$ cat config.mk
export PLATFORM = asap7
export DESIGN_NAME = disp_scan
export DESIGN_NICKNAME = d
export VERILOG_FILES = /design/src/rtl/disp_scan.sv
export SDC_FILE = /design/constraint.sdc
export NUM_CORES = 1
export LEC_CHECK = 0
export ABC_AREA = 0
export BUFFER_PORTS_ARGS = -buffer_cell BUFx4_ASAP7_75t_R
export CAP_MARGIN = 20
export CORE_MARGIN = 1
export CORE_UTILIZATION = 55
export CORNER = WC
export CTS_CLUSTER_DIAMETER = 20
export DETAILED_ROUTE_END_ITERATION = 8
export PLACE_DENSITY = 0.83
export SYNTH_ARGS = -nofsm -noshare
export SYNTH_HDL_FRONTEND = slang
export SYNTH_SLANG_ARGS = --single-unit
$ cat constraint.sdc
# times in ps, capacitances in fF
create_clock -name CLK -period 600 [get_ports CLK]
set_input_delay 60 -clock CLK [delete_from_list [all_inputs] [get_ports CLK]]
set_output_delay 60 -clock CLK [all_outputs]
set_load 1 [all_outputs]
$ cat src/rtl/disp_scan.sv
// Time-multiplexed display scanner: steps through DIGITS common-anode digits, one slot of DIV
// cycles each, with a dead time at the start of every slot, per-digit blanking and a scan enable.
module disp_scan #(
    parameter int unsigned DIGITS = 4,
    parameter int unsigned DIV    = 100000,
    parameter int unsigned GUARD  = 2,
    parameter int unsigned SEG_W  = 8,
    parameter int unsigned IDX_W  = ($clog2(DIGITS) > 1) ? $clog2(DIGITS) : 1
) (
    input  logic                    CLK,
    input  logic                    RST_N,
    input  logic                    EN,
    input  logic [DIGITS-1:0]       BLANK_MASK,
    input  logic [DIGITS*SEG_W-1:0] SEG_IN,
    output logic [IDX_W-1:0]        D_OUT,
    output logic [DIGITS-1:0]       AN_OUT,
    output logic [SEG_W-1:0]        SEG_OUT,
    output logic                    TICK
);

    localparam int unsigned       CW      = $clog2(DIV);
    localparam logic [CW-1:0]     CNT_MAX = CW'(DIV - 1);
    localparam logic [IDX_W-1:0]  IDX_MAX = IDX_W'(DIGITS - 1);

    logic [CW-1:0]       cnt;
    logic                slot_end;
    logic                guard_ok;
    logic [DIGITS-1:0]   an_next;
    logic [SEG_W-1:0]    seg_sel;

    assign slot_end = (cnt == CNT_MAX);
    assign TICK     = EN && slot_end;

    // With no dead time every count value is past the guard.
    generate
        if (GUARD == 0) begin : g_no_guard
            assign guard_ok = 1'b1;
        end else begin : g_guard
            assign guard_ok = (cnt >= CW'(GUARD));
        end
    endgenerate

    always_comb begin
        an_next = '1;
        seg_sel = SEG_IN[SEG_W-1:0];
        for (int i = 0; i < int'(DIGITS); i++) begin
            if (D_OUT == IDX_W'(i)) begin
                seg_sel = SEG_IN[i*SEG_W +: SEG_W];
                if (EN && guard_ok && !BLANK_MASK[i]) begin
                    an_next[i] = 1'b0;
                end
            end
        end
    end

    always_ff @(posedge CLK or negedge RST_N) begin
        if (!RST_N) begin
            cnt     <= '0;
            D_OUT   <= '0;
            AN_OUT  <= '1;
            SEG_OUT <= '1;
        end else begin
            if (EN) begin
                if (slot_end) begin
                    cnt   <= '0;
                    // Explicit wrap keeps non-power-of-two digit counts in range.
                    D_OUT <= (D_OUT == IDX_MAX) ? '0 : D_OUT + IDX_W'(1);
                end else begin
                    cnt <= cnt + CW'(1);
                end
            end
            AN_OUT  <= an_next;
            SEG_OUT <= seg_sel;
        end
    end

endmodule
$ cat asap7_excerpts/config.mk
# Some lines of asap7/config.mk
# The design's config.mk overrides what is set with ?=.
export DONT_USE_CELLS          = *x1p*_ASAP7* *xp*_ASAP7*
export DONT_USE_CELLS          += SDF* ICG*
export IO_PLACER_H             ?= M4
export IO_PLACER_V             ?= M5
export MIN_ROUTING_LAYER       ?= M2
export MIN_CLK_ROUTING_LAYER   ?= M4
export MAX_ROUTING_LAYER       ?= M7
$ cat asap7_excerpts/tech.lef
# Some lines of asap7/lef/asap7_tech_1x_201209.lef
LAYER M1
  TYPE ROUTING ;
  DIRECTION VERTICAL ;
  PITCH 0.036 ;
  WIDTH 0.018 ;
END M1
LAYER M2
  TYPE ROUTING ;
  DIRECTION HORIZONTAL ;
  WIDTH 0.018 ;
  PITCH 0.045 0.036 ;
END M2
LAYER M3
  TYPE ROUTING ;
  DIRECTION VERTICAL ;
  PITCH 0.036 ;
  WIDTH 0.018 ;
END M3
LAYER M4
  TYPE ROUTING ;
  DIRECTION HORIZONTAL ;
  PITCH 0.048 ;
  WIDTH 0.024 ;
END M4
LAYER M5
  TYPE ROUTING ;
  DIRECTION VERTICAL ;
  PITCH 0.048 ;
  WIDTH 0.024 ;
END M5
LAYER M6
  TYPE ROUTING ;
  DIRECTION HORIZONTAL ;
  PITCH 0.064 ;
  WIDTH 0.032 ;
END M6
LAYER M7
  TYPE ROUTING ;
  DIRECTION VERTICAL ;
  PITCH 0.064 ;
  WIDTH 0.032 ;
  TYPE ROUTING ;
  DIRECTION VERTICAL ;
END M7
# Some lines of asap7/lef/asap7sc7p5t_28_R_1x_220121a.lef
SITE asap7sc7p5t
  CLASS CORE ;
  SIZE 0.054 BY 0.270 ;
END asap7sc7p5t
$ cat asap7_excerpts/setRC.tcl
# Some lines of asap7/setRC.tcl
# Resistance in kohm and capacitance in fF, per um of wire. Final timing uses extracted values instead.
set_layer_rc -layer M2 -resistance 4.62311E-02 -capacitance 1.84542E-01
set_layer_rc -layer M3 -resistance 3.63251E-02 -capacitance 1.53955E-01
set_layer_rc -layer M4 -resistance 2.03083E-02 -capacitance 1.89434E-01
set_layer_rc -layer M5 -resistance 1.93005E-02 -capacitance 1.71593E-01
set_layer_rc -layer M6 -resistance 1.18619E-02 -capacitance 1.76146E-01
set_layer_rc -layer M7 -resistance 1.25311E-02 -capacitance 1.47030E-01
set_wire_rc -signal -resistance 3.23151E-02 -capacitance 1.73323E-01
set_wire_rc -clock -resistance 5.13971E-02 -capacitance 1.44549E-01
$ cat asap7_excerpts/cells.lib
/* An excerpt, not the whole library; the values are those that the flow read. It holds, for a
   selection of cell families, the type with the most total area after synthesis of run 1. Some
   cells of the worst setup path after layout of run 1 are included. Delay tables are given for some
   arcs of that path, cut to the rows and columns near its slews and loads. All files have the units
   and conditions of the first. Everything else is left out. */
/* asap7/lib/NLDM/asap7sc7p5t_AO_RVT_SS_nldm_211120.lib.gz */
library (asap7sc7p5t_AO_RVT_SS_nldm_211120) {
  delay_model : table_lookup;
  capacitive_load_unit (1,ff);
  leakage_power_unit : "1pW";
  time_unit : "1ps";
  voltage_unit : "1V";
  nom_temperature : 100;
  nom_voltage : 0.63;
  operating_conditions (PVT_0P63V_100C) {
    process : 1;
    temperature : 100;
    voltage : 0.63;
  }
  cell (AO21x1_ASAP7_75t_R) {
    area : 0.08748;
    leakage_power () {
      value : 1595.57;
    }
    pin (Y) {
      direction : output;
      function : "(A1 * A2) + (B)";
    }
    pin (A1) {
      direction : input;
      capacitance : 0.514506;
      rise_capacitance : 0.514506;
      fall_capacitance : 0.50706;
    }
    pin (A2) {
      direction : input;
      capacitance : 0.528252;
      rise_capacitance : 0.528014;
      fall_capacitance : 0.528252;
    }
    pin (B) {
      direction : input;
      capacitance : 0.529141;
      rise_capacitance : 0.525341;
      fall_capacitance : 0.529141;
    }
  }
}
/* asap7/lib/NLDM/asap7sc7p5t_INVBUF_RVT_SS_nldm_220122.lib.gz */
library (asap7sc7p5t_INVBUF_RVT_SS_nldm_211120) {
  lu_table_template (delay_template_7x7_x1) {
    variable_1 : input_net_transition;
    variable_2 : total_output_net_capacitance;
  }
  cell (BUFx4_ASAP7_75t_R) {
    area : 0.10206;
    pin (Y) {
      direction : output;
      function : "A";
      timing () {
        related_pin : "A";
        timing_sense : positive_unate;
        timing_type : combinational;
        cell_rise (delay_template_7x7_x1) {
          index_1 ("20, 40");
          index_2 ("2.88, 5.76, 11.52");
          values ( \
            "38.878, 44.8562, 55.1494", \
            "46.5593, 52.5005, 62.7893" \
          );
        }
      }
    }
    pin (A) {
      direction : input;
      capacitance : 0.511385;
      rise_capacitance : 0.511385;
      fall_capacitance : 0.510635;
    }
  }
  cell (INVx1_ASAP7_75t_R) {
    area : 0.04374;
    pin (Y) {
      direction : output;
      function : "!A";
      timing () {
        related_pin : "A";
        timing_sense : negative_unate;
        timing_type : combinational;
        cell_rise (delay_template_7x7_x1) {
          index_1 ("40, 80, 160");
          index_2 ("0.72, 1.44, 2.88");
          values ( \
            "20.1677, 26.8262, 36.9058", \
            "26.7299, 36.0015, 49.924", \
            "35.0102, 47.861, 67.3146" \
          );
        }
      }
    }
    pin (A) {
      direction : input;
      capacitance : 0.578766;
      rise_capacitance : 0.578766;
      fall_capacitance : 0.578112;
    }
  }
}
/* asap7/lib/NLDM/asap7sc7p5t_SEQ_RVT_SS_nldm_220123.lib */
library (asap7sc7p5t_SEQ_RVT_SS_nldm_220123) {
  lu_table_template (delay_template_7x7) {
    variable_1 : input_net_transition;
    variable_2 : total_output_net_capacitance;
  }
  cell (DFFASRHQNx1_ASAP7_75t_R) {
    area : 0.37908;
    leakage_power () {
      value : 4004.39;
    }
    pin (QN) {
      direction : output;
      function : "IQN";
      timing () {
        related_pin : "CLK";
        timing_sense : non_unate;
        timing_type : rising_edge;
        cell_fall (delay_template_7x7) {
          index_1 ("20, 40, 80, 160");
          index_2 ("2.88, 5.76");
          values ( \
            "109.433, 129.978", \
            "116.347, 136.878", \
            "127.4, 147.952", \
            "143.06, 163.615" \
          );
        }
      }
    }
    pin (CLK) {
      direction : input;
      capacitance : 0.433982;
      rise_capacitance : 0.433982;
      fall_capacitance : 0.433396;
    }
    pin (D) {
      direction : input;
      capacitance : 0.527811;
      rise_capacitance : 0.527811;
      fall_capacitance : 0.521693;
    }
    pin (RESETN) {
      direction : input;
      capacitance : 0.704025;
      rise_capacitance : 0.704025;
      fall_capacitance : 0.701066;
    }
    pin (SETN) {
      direction : input;
      capacitance : 1.02641;
      rise_capacitance : 1.02641;
      fall_capacitance : 1.0259;
    }
    ff (IQN,IQNN) {
      clear : "!SETN";
      clocked_on : "CLK";
      next_state : "!D";
      preset : "!RESETN";
    }
  }
}
/* asap7/lib/NLDM/asap7sc7p5t_SIMPLE_RVT_SS_nldm_211120.lib.gz */
library (asap7sc7p5t_SIMPLE_RVT_SS_nldm_211120) {
  lu_table_template (delay_template_7x7_x1) {
    variable_1 : input_net_transition;
    variable_2 : total_output_net_capacitance;
  }
  cell (AND2x2_ASAP7_75t_R) {
    area : 0.08748;
    leakage_power () {
      value : 2258.46;
    }
    pin (Y) {
      direction : output;
      function : "(A * B)";
    }
    pin (A) {
      direction : input;
      capacitance : 0.447496;
      rise_capacitance : 0.447496;
      fall_capacitance : 0.437154;
    }
    pin (B) {
      direction : input;
      capacitance : 0.490388;
      rise_capacitance : 0.489888;
      fall_capacitance : 0.490388;
    }
  }
  cell (OR2x2_ASAP7_75t_R) {
    area : 0.08748;
    leakage_power () {
      value : 1874.86;
    }
    pin (Y) {
      direction : output;
      function : "(A) + (B)";
      timing () {
        related_pin : "A";
        timing_sense : positive_unate;
        timing_type : combinational;
        cell_fall (delay_template_7x7_x1) {
          index_1 ("40, 80, 160");
          index_2 ("1.44, 2.88");
          values ( \
            "44.2834, 49.4875", \
            "52.104, 57.5934", \
            "62.4248, 68.1651" \
          );
        }
      }
    }
    pin (A) {
      direction : input;
      capacitance : 0.473034;
      rise_capacitance : 0.464643;
      fall_capacitance : 0.473034;
    }
    pin (B) {
      direction : input;
      capacitance : 0.486821;
      rise_capacitance : 0.486821;
      fall_capacitance : 0.485815;
    }
  }
  cell (OR3x2_ASAP7_75t_R) {
    area : 0.10206;
    pin (Y) {
      direction : output;
      function : "(A) + (B) + (C)";
      timing () {
        related_pin : "A";
        timing_sense : positive_unate;
        timing_type : combinational;
        cell_fall (delay_template_7x7_x1) {
          index_1 ("40, 80");
          index_2 ("2.88, 5.76, 11.52");
          values ( \
            "65.664, 75.7995, 92.5381", \
            "76.9385, 87.0434, 103.805" \
          );
        }
      }
    }
    pin (A) {
      direction : input;
      capacitance : 0.54974;
      rise_capacitance : 0.54974;
      fall_capacitance : 0.548778;
    }
    pin (B) {
      direction : input;
      capacitance : 0.50876;
      rise_capacitance : 0.501622;
      fall_capacitance : 0.50876;
    }
    pin (C) {
      direction : input;
      capacitance : 0.538296;
      rise_capacitance : 0.529822;
      fall_capacitance : 0.538296;
    }
  }
  cell (OR5x1_ASAP7_75t_R) {
    area : 0.11664;
    pin (Y) {
      direction : output;
      function : "(A) + (B) + (C) + (D) + (E)";
      timing () {
        related_pin : "E";
        timing_sense : positive_unate;
        timing_type : combinational;
        cell_fall (delay_template_7x7_x1) {
          index_1 ("20, 40");
          index_2 ("2.88, 5.76");
          values ( \
            "91.9709, 110.042", \
            "95.0801, 113.129" \
          );
        }
      }
    }
    pin (A) {
      direction : input;
      capacitance : 0.483058;
      rise_capacitance : 0.483058;
      fall_capacitance : 0.480976;
    }
    pin (B) {
      direction : input;
      capacitance : 0.434739;
      rise_capacitance : 0.428503;
      fall_capacitance : 0.434739;
    }
    pin (C) {
      direction : input;
      capacitance : 0.433194;
      rise_capacitance : 0.425076;
      fall_capacitance : 0.433194;
    }
    pin (D) {
      direction : input;
      capacitance : 0.434474;
      rise_capacitance : 0.424912;
      fall_capacitance : 0.434474;
    }
    pin (E) {
      direction : input;
      capacitance : 0.47167;
      rise_capacitance : 0.461119;
      fall_capacitance : 0.47167;
    }
  }
  cell (XOR2x2_ASAP7_75t_R) {
    area : 0.16038;
    leakage_power () {
      value : 3291.53;
    }
    pin (Y) {
      direction : output;
      function : "(A * !B) + (!A * B)";
    }
    pin (A) {
      direction : input;
      capacitance : 0.847255;
      rise_capacitance : 0.783507;
      fall_capacitance : 0.847255;
    }
    pin (B) {
      direction : input;
      capacitance : 0.901156;
      rise_capacitance : 0.901156;
      fall_capacitance : 0.893152;
    }
  }
}
The excerpt's cells in the synthesized netlist of run 1 --
Instances and area:
- DFFASRHQNx1 | count 31, area of all instances 11.751 µm²
- AND2x2 | count 18, area of all instances 1.575 µm²
- AO21x1 | count 16, area of all instances 1.400 µm²
- OR2x2 | count 12, area of all instances 1.050 µm²
- XOR2x2 | count 6, area of all instances 0.962 µm²
- INVx1 | count 19, area of all instances 0.831 µm²
- OR5x1 | count 6, area of all instances 0.700 µm²
- OR3x2 | count 1, area of all instances 0.102 µm²
- other types (17) | count 70, area of all instances 7.130 µm²
- total | count 179, area of all instances 25.500 µm²

Slew, load and delay along the final worst setup path of run 1 --
Loads are pin plus wire capacitance. Wire resistance can move a delay away from a plain table lookup.
Start of the path: kind register to output, launch clock arrival 75.5 ps
Arc by arc:
- DFFASRHQNx1 | pins CLK -> QN, edge in and out rise -> fall, input wire delay 0.0 ps, input slew 44.7 ps, fanout 5, load capacitance 4.06 fF, arc delay 125.7 ps, arrival at the output 201.3 ps
- OR2x2 | pins A -> Y, edge in and out fall -> fall, input wire delay 0.5 ps, input slew 73.9 ps, fanout 4, load capacitance 2.46 fF, arc delay 54.6 ps, arrival at the output 256.4 ps
- OR5x1 | pins E -> Y, edge in and out fall -> fall, input wire delay 0.3 ps, input slew 24.3 ps, fanout 6, load capacitance 5.36 fF, arc delay 107.6 ps, arrival at the output 364.3 ps
- OR3x2 | pins A -> Y, edge in and out fall -> fall, input wire delay 1.1 ps, input slew 76.9 ps, fanout 8, load capacitance 6.41 fF, arc delay 87.6 ps, arrival at the output 452.9 ps
- INVx1 | pins A -> Y, edge in and out fall -> rise, input wire delay 1.3 ps, input slew 50.4 ps, fanout 1, load capacitance 0.66 fF, arc delay 21.2 ps, arrival at the output 475.4 ps
- BUFx4 | pins A -> Y, edge in and out rise -> rise, input wire delay 0.1 ps, input slew 24.4 ps, fanout 1, load capacitance 1.12 fF, arc delay 36.9 ps, arrival at the output 512.4 ps
At the end point: arrival time 512.5 ps, required time 540.0 ps, setup slack 27.5 ps

==> qor.yml, run 1 <==
fillCellCount: 243
rsz0062_at_grt: "no"
htree_levels: 2
synth_warnings: 1
grt-ovfl-total: 0
holdBufCountCts: 1
final_nets: 300
clk_latency_ps: 76
synthDistinctLibCells: 25
post-route-period-util_pct: 95.41
fp.dieArea_um2: 77.60
max_stage_delay_ps: 126
cts-root-buf: "BUFx2"
seqCellArea_um2: 11.75
cp.arrival_ps: 512
finalSetupViolCount: 0
crit_fanout: 8
stdcell_area_um2: 33.72
crit_slowest_cell: "DFFASRHQNx1"
placeableCoreArea_um2: 43.74
clkTransAtPathRegs_ps: 45
route.antenna.remaining_nets: 0
gp_congestion: 0.5024
synth_top_flop_cell: "DFFASRHQNx1"
final_common_cell: "BUFx4"
layout-drive-gt1-share_pct: 42.75
cts_sinks: 31
tns_ps: 0
cts_buffers: 5
ios: 54
clock_path_buffers: 2
synth_seq_cells: 31
layout_common_cells: "53 x BUFx4, 31 x DFFASRHQNx1, 31 x TIEHIx1"
initial_core_util_pct: 58.30
worst_pin_slew_ps: 212.5
vias_per_cell: 6.394
hold_viol: 0
grt_max_degree: 32
first_pass_iters: 3
dpl.hpwl_um: 392.8
syn_avg_cell_area_um2: 0.1425
antennaDiodeCount: 0
first_global_vias: 1842
worst_slack_ps: 27.52
crit_type: "register to output port"
utilization_pct: 77.10
track_usage_pct: 8.545
drv_slew: 0
die_h_um: 8.809
fmax_mhz: 1747
num_vias: 1982
critPathLaunchType: "register"
syn_to_final_growth_pct: 32.25
wl_per_cell_um: 1.626
synth_seq_area_share_pct: 46.08
cts_setup_buffers: 0
drt_wl_total_um: 504
endpoint_kind: "output port"
cts_tree: "built"
leakagePower_nw: 324.8
synthesis.instances: 179
max_slew_margin_pct: 33.60
portBuffers: 53
row_count: 24
min_path_type: "input pin to async pin"
fin_skew_ps: 6.935
multi_input_area_um2: 12.04
cts_resized: 0
pre_cts_ws_ps: 120.7
remaining_drc_errors: 0
die_w_um: 8.809
status: "complete, no violations"
placed_area_um2: 32.86
synthArstFlopShare_pct: 100.0
required_ps: 540
period_needed_ps: 572.5
dr.first_iter.drc_count: 44
grt_pass1_wl_um: 829
peakVddDrop_mv: 1.378
syn-cell-area_um2: 25.50
power.density_nw_per_um2: 4572
cap_viol_max_count: 0
crit_chain: "OR2x2 > OR5x1 > OR3x2 > INVx1 > BUFx4"
state kept, by name, summed over array words and instances (netlist names):
register  flops
cnt          17
SEG_OUT       8
AN_OUT        4
D_OUT         2
kinds of logic (layout without fill, tap and decap cells):
kind of cell / after synthesis / in the layout / share of synthesized area, %
compound gates: 31 / 31 / 12.35
other cells: 1 / 31 / 0.1715
simple gates: 76 / 76 / 27.84
flops: 31 / 31 / 46.08
xor+xnor: 11 / 11 / 7.033
buf+inv: 29 / 82 / 6.518
worst max-delay path, delay by kind of cell (launching register included):
| family | cells | cell delay (ps) |
|---|---|---|
| buf+inv | 2 | 58 |
| simple gates | 3 | 250 |
| flops | 1 | 126 |
power breakdown:
group / switching, mW / leakage [nW] / total [mW] / internal, mW
registers: 0.0169 / 79.3 / 0.0735 / 0.0566
clock network: 0.0156 / 12.3 / 0.0322 / 0.0166
logic: 0.0180 / 233 / 0.0484 / 0.0302
total: 0.0505 / 325 / 0.154 / 0.103
cell usage after synthesis, types with 7 or more instances:
master | instances | area (um^2)
AND2x2 | 18 | 1.575
AND3x1 | 9 | 0.7873
AO21x1 | 16 | 1.400
BUFx2 | 7 | 0.5103
DFFASRHQNx1 | 31 | 11.75
INVx1 | 19 | 0.8311
OA21x2 | 8 | 0.8165
OR2x2 | 12 | 1.050
OR3x1 | 10 | 0.8748
OR4x1 | 8 | 0.8165
final cells by class:
cell class                      instances  share of cell area (%)
Sequential cell                        31                   34.85
Tie cell                               31                   4.021
Clock buffer                            8                   2.335
Timing Repair Buffer                   55                   16.47
Inverter                               19                   2.464
Multi-Input combinational cell        118                   35.71
Tap cell                               48                   4.150
metrics by stage:
| step | power (mW) | hold slack (ps) | cells |
|---|---|---|---|
| final | 0.1542 | 20.45 | 310 |
| after global routing | 0.1592 | 15.56 | 310 |
| after CTS | 0.1539 | 21.62 | 310 |
| after detailed placement | 0.1226 | 92.23 | 301 |
| after global placement | 0.1220 | 91.51 | 301 |
| after floorplan | 0.1120 | 17.16 | 209 |
worst paths after layout:
check / from / end / slack (ps) / cells past startpoint
setup / recovery: cnt[1] / TICK / 28 / 5
hold / removal: RST_N / cnt[10] / 20 / 2
setup reg to reg: cnt[3] / cnt[12] / 157 / 4
hold reg to reg: cnt[12] / cnt[12] / 115 / 1
max in group asynchronous: RST_N / SEG_OUT[2] / 498 / 2
min in group CLK: EN / cnt[0] / 32 / 2
per-layer routing:
| metal | vias up | routed length [um] | GRT usage, % |
|---|---|---|---|
| M1 | 733 | - | - |
| M5 | 0 | 40 | 5.011 |
| M7 | - | 0 | 0 |
| M6 | 0 | 0 | 0 |
| M2 | 1062 | 178 | 18.44 |
| M3 | 144 | 237 | 16.11 |
| M4 | 43 | 47 | 2.608 |
Power figures use the tool's default switching activity.
==> run 2: changes to the inputs <==
--- a/config.mk
+++ b/config.mk
@@ -13,6 +13,7 @@
 export CORNER = WC
 export CTS_CLUSTER_DIAMETER = 20
 export DETAILED_ROUTE_END_ITERATION = 8
+export MAX_ROUTING_LAYER = M5
 export PLACE_DENSITY = 0.83
 export SYNTH_ARGS = -nofsm -noshare
 export SYNTH_HDL_FRONTEND = slang
==> run 2 against run 1 <==
Sequential share of layout area stayed put. Die area stayed put. Clock power barely moved. Clock skew is 0.36 ps higher. Fmax is 0.84% higher. Cell area unchanged. Wire length down 0.79%. Hold slack improved by 2.0 ps. Register-to-register slack got worse by 5 ps.
==> qor.yml, run 2 (same netlist as run 1, synthesis figures left out) <==
crit_type: "register to output port"
layout_common_cells: "53 x BUFx4, 31 x DFFASRHQNx1, 31 x TIEHIx1"
regMostFlops: "cnt"
wl_m2_um: 176  # -1.1%
rsz0062_at_grt: "no"
final_common_cell: "BUFx4"
die_h_um: 8.809  # unchanged
worst_pin_slew_ps: 215.0  # +2.567 ps
grt-ovfl-total: 0  # unchanged
cts_buffers: 5  # unchanged
ios: 54  # unchanged
clkTransAtPathRegs_ps: 45  # about the same
hold_viol: 0  # unchanged
cap_viol_max_count: 0  # unchanged
route.antenna.remaining_nets: 0  # unchanged
min_path_type: "input pin to async pin"
finalSetupViolCount: 0  # unchanged
required_ps: 540  # about the same
fp.dieArea_um2: 77.60  # unchanged
num_vias: 1950  # -1.6%
cts-root-buf: "BUFx2"
row_count: 24  # unchanged
post-route-period-util_pct: 94.62  # -0.79 points
fmax_mhz: 1761  # +0.84%
portBuffers: 53  # unchanged
wl_m4_um: 59  # +26%
clock_path_buffers: 2  # unchanged
first_global_vias: 1763  # -4.3%
layout-drive-gt1-share_pct: 42.75  # unchanged
dr.first_iter.drc_count: 32  # -27%
placeableCoreArea_um2: 43.74  # unchanged
remaining_drc_errors: 0  # unchanged
clk_latency_ps: 75  # about the same
top_layer_used: "M5"
track_usage_pct: 10.74  # +2.2 points
initial_core_util_pct: 58.30  # unchanged
grt_max_degree: 32  # unchanged
endpoint_kind: "output port"
cts_tree: "built"
dpl.hpwl_um: 384.4  # -2.1%
top_regs: "cnt (17), SEG_OUT (8), AN_OUT (4)"
tns_ps: 0  # unchanged
period_needed_ps: 567.7  # -4.760 ps
final_nets: 300  # unchanged
antennaDiodeCount: 0  # unchanged
status: "complete, no violations"
die_w_um: 8.809  # unchanged
wl_per_cell_um: 1.613  # -0.79%
critPathLaunchType: "register"
cts_setup_buffers: 0  # unchanged
fin_skew_ps: 7.292  # +0.3566 ps
syn_to_final_growth_pct: 32.25  # unchanged
htree_levels: 2  # unchanged
drt_wl_total_um: 500  # -0.79%
grt_pass1_wl_um: 803  # -3.1%
peakVddDrop_mv: 1.078  # -22%
cts_sinks: 31  # unchanged
first_pass_iters: 3  # unchanged
gp_congestion: 0.5551  # +10%
largest_register_ffs: 17  # unchanged
power.density_nw_per_um2: 4560  # -0.26%
utilization_pct: 77.10  # unchanged
vias_per_cell: 6.290  # -1.6%
drv_slew: 0  # unchanged
max_slew_margin_pct: 32.80  # -0.80 points
crit_fanout: 8  # unchanged
leakagePower_nw: 324.8  # unchanged
route.m3.wl_um: 225  # -5.1%
cp.arrival_ps: 508  # -5 ps
## run 2: final cells by class
type                    instances  area (um^2)
clock buffers                   8       0.7873
fillers                       222        10.02
tie cells                      31        1.356
flip-flops and latches         31        11.75
multi-input cells             118        12.04
well taps                      48        1.400
repair buffers                 55        5.555
inverters                      19       0.8311
## run 2: report_power, final
| part | total (mW) | switching, mW | internal (mW) |
|---|---|---|---|
| Sequential | 0.0733 | 0.0167 | 0.0566 |
| Clock | 0.0319 | 0.0152 | 0.0166 |
| Combinational | 0.0486 | 0.0182 | 0.0302 |
## run 2: stage by stage
stage	cell area [um^2]	hold slack, ps	worst slack (ps)	cells	power [mW]
final	33.72	22.48	32.28	310	0.1538
after floorplan	26.81	17.16	177.3	209	0.1120
after detailed placement	32.86	92.05	123.7	301	0.1227
after CTS	33.65	0.1628	32.90	309	0.1538
after global routing	33.72	18.88	15.26	310	0.1589
after global placement	32.86	91.55	129.2	301	0.1220
## run 2: timing repair
| item | 4_1_cts | 5_1_grt |
|---|---|---|
| resized for setup | 0 | 0 |
| hold buffers | 0 | 1 |
| hold endpoints to repair | 0 | 12 |
## run 2: path summary, 6_finish.rpt
kind,startpoint,endpoint,slack [ps],depth (start not counted)
max,cnt[1],TICK,32,5
min,RST_N,cnt[3],22,2
max reg2reg,cnt[3],cnt[12],152,4
min reg2reg,cnt[12],cnt[12],118,1
max in group asynchronous,RST_N,SEG_OUT[2],501,2
min in group CLK,EN,cnt[0],32,2
## run 2: worst max-delay path, stage by stage, from the launching register on
cell and delay (ps):
DFFASRHQNx1 125, OR2x2 55, OR5x1 107, OR3x2 86, INVx1 21, BUFx4 37
## run 2: routing by layer
metal / global-route usage (%) / vias up
M5: 4.399 / 0
M7: - / -
M4: 2.980 / 45
M6: - / 0
M2: 18.90 / 1009
M1: - / 733
M3: 14.59 / 163
==> run 3: changes to the inputs <==
--- a/config.mk
+++ b/config.mk
@@ -8,6 +8,7 @@
 export ABC_AREA = 0
 export BUFFER_PORTS_ARGS = -buffer_cell BUFx4_ASAP7_75t_R
 export CAP_MARGIN = 20
+export CORE_ASPECT_RATIO = 0.6
 export CORE_MARGIN = 1
 export CORE_UTILIZATION = 55
 export CORNER = WC
==> run 3 against run 2 <==
Fmax decreased by 0.95%. Combinational power about the same. Setup slack got worse by 5.5 ps. First-iteration DRC count decreased by 16%. Critical path depth unchanged. Utilization decreased by 2.5 points. Cell count decreased by 3.2%. Largest cell class unchanged. Highest routed layer unchanged.
==> qor.yml, run 3 (same netlist as run 1, synthesis figures left out) <==
pre_cts_ws_ps: 124.1  # +0.3920 ps
seqCellArea_um2: 11.75  # unchanged
initial_core_util_pct: 56.82  # -1.5 points
use_m2_pct: 19.36  # +0.46 points
r2r-end: "cnt[12]"
leakagePower_nw: 325.8  # +0.33%
final_nets: 300  # unchanged
fillCellCount: 265  # +19%
endpoint_kind: "output port"
top_regs: "cnt (17), SEG_OUT (8), AN_OUT (4)"
cts_setup_buffers: 0  # unchanged
tns_ps: 0  # unchanged
clkPwrFrac_pct: 21.3  # +0.6 points
final_common_cell: "BUFx4"
drv_slew: 0  # unchanged
worst_slack_ps: 26.82  # -5.454 ps
cap_viol_max_count: 0  # unchanged
grt_max_degree: 32  # unchanged
layout-drive-gt1-share_pct: 42.75  # unchanged
clk_latency_ps: 76  # about the same
required_ps: 540  # about the same
gp_congestion: 0.6036  # +8.7%
fp.dieArea_um2: 78.49  # +1.1%
p_int_uw: 103.8  # +0.39%
antennaDiodeCount: 0  # unchanged
row_count: 19  # -21%
ios: 54  # unchanged
die_w_um: 10.79  # +22%
post-route-period-util_pct: 95.53  # +0.91 points
cts_tree: "built"
hold_viol: 0  # unchanged
crit_fanout: 8  # unchanged
status: "complete, no violations"
stdcell_area_um2: 33.46  # -0.78%
crit_type: "register to output port"
num_vias: 1894  # -2.9%
first_pass_iters: 4  # +1
portBuffers: 53  # unchanged
clkTransAtPathRegs_ps: 48  # +3 ps
fmax_mhz: 1745  # -0.95%
dpl.hpwl_um: 378.9  # -1.4%
vias_per_cell: 6.313  # +0.37%
rr_startpoint: "cnt[3]"
track_usage_pct: 10.66  # -0.077 points
route.antenna.remaining_nets: 0  # unchanged
worst_pin_slew_ps: 209.5  # -5.569 ps
syn_to_final_growth_pct: 31.22
placeableCoreArea_um2: 44.88  # +2.6%
finalSetupViolCount: 0  # unchanged
cp.arrival_ps: 513  # +5 ps
grt.busiest_layer: "M2"
crit_chain: "OR2x2 > OR5x1 > OR3x2 > INVx1 > BUFx4"
cts-root-buf: "BUFx2"
period_needed_ps: 573.2  # +5.454 ps
power.density_nw_per_um2: 4649  # +2.0%
drt_wl_total_um: 483  # -3.4%
max_stage_delay_ps: 128  # +3 ps
total_power_uw: 155.6  # +1.2%
die_h_um: 7.274  # -17%
first_global_vias: 1800  # +2.1%
cts_sinks: 31  # unchanged
clock_path_buffers: 2  # unchanged
fin_cells: 300  # -3.2%
htree_levels: 2  # unchanged
rsz0062_at_grt: "no"
p_comb_share_pct: 31.3  # -0.3 points
layout_common_cells: "53 x BUFx4, 31 x DFFASRHQNx1, 31 x TIEHIx1"
dp.cells: 291  # -3.3%
r2r_cells: 4  # unchanged
regMostFlops: "cnt"
min_path_type: "input pin to async pin"
wl_per_cell_um: 1.610  # -0.18%
switching_power_uw: 51.46  # +2.7%
multi_input_area_um2: 12.04  # unchanged
peakVddDrop_mv: 2.208  # +100%
p_sw_share_pct: 33.08  # +0.51 points
fin_skew_ps: 7.610  # +0.3185 ps
grtUsagem3_pct: 13.64  # -0.95 points
pwr-share-seq_pct: 47.4  # -0.3 points
utilization_pct: 74.56  # -2.5 points
max_slew_margin_pct: 34.54  # +1.7 points
grt_pass1_wl_um: 804  # +0.12%
critPathLaunchType: "register"
crit_slowest_cell: "DFFASRHQNx1"
m4_usage_pct: 3.757  # +0.78 points
dr.first_iter.drc_count: 27  # -16%
startpoint: "cnt[1]"
crit_end: "TICK"
hold_slack_ps: 17.27  # -5.205 ps
largest_register_ffs: 17  # unchanged
grt-ovfl-total: 0  # unchanged
placed_area_um2: 32.57  # -0.89%
r2r_slack_ps: 150  # -3 ps
remaining_drc_errors: 0  # unchanged
cts_buffers: 5  # unchanged
## run 3: cell count changes in the layout (fill, tap and decap cells not counted)
cell | before | now
BUFx8 | 2 | 1
INVx3 | 0 | 1
BUFx2 | 8 | 7
BUFx10 | 0 | 1
## run 3: routing by layer
metal	vias up	wire length [um]
M1	733	-
M2	961	181
M3	155	199
M4	45	69
M5	0	33
M6	0	0
M7	-	0
## run 3: how the worst min path moves through the flow
stage                     end  cells past startpoint
floorplan           AN_OUT[0]                      0
global placement      cnt[13]                      1
detailed placement    cnt[13]                      1
CTS                   cnt[13]                      2
global route           cnt[0]                      2
finish                cnt[13]                      2
## run 3: worst max-delay path, delay by kind of cell (launching register included)
family / cells / cell delay [ps]
buffers and inverters: 2 / 57
AND/OR/NAND/NOR: 3 / 249
flip-flops: 1 / 128
## run 3: what timing repair did
action	in CTS	in global routing
resized for setup	0	0
hold endpoints to repair	10	0
hold buffers	1	0
## run 3: area by class of cell
class / instances / area share, %
tie cells: 31 / 4.052
inverters: 19 / 2.484
clock inverters: 1 / 0.2179
well taps: 38 / 3.312
repair buffers: 55 / 16.60
flip-flops and latches: 31 / 35.12
multi-input cells: 118 / 35.99
clock buffers: 7 / 2.222
## run 3: power groups by stage
stage                     logic (mW)  registers (mW)  clock network (mW)
after global placement        0.0479          0.0742                   0
final                         0.0487          0.0737              0.0332
after floorplan               0.0430          0.0691                   0
after detailed placement      0.0481          0.0747                   0
after global routing          0.0507          0.0746              0.0349
after CTS                     0.0485          0.0733              0.0336
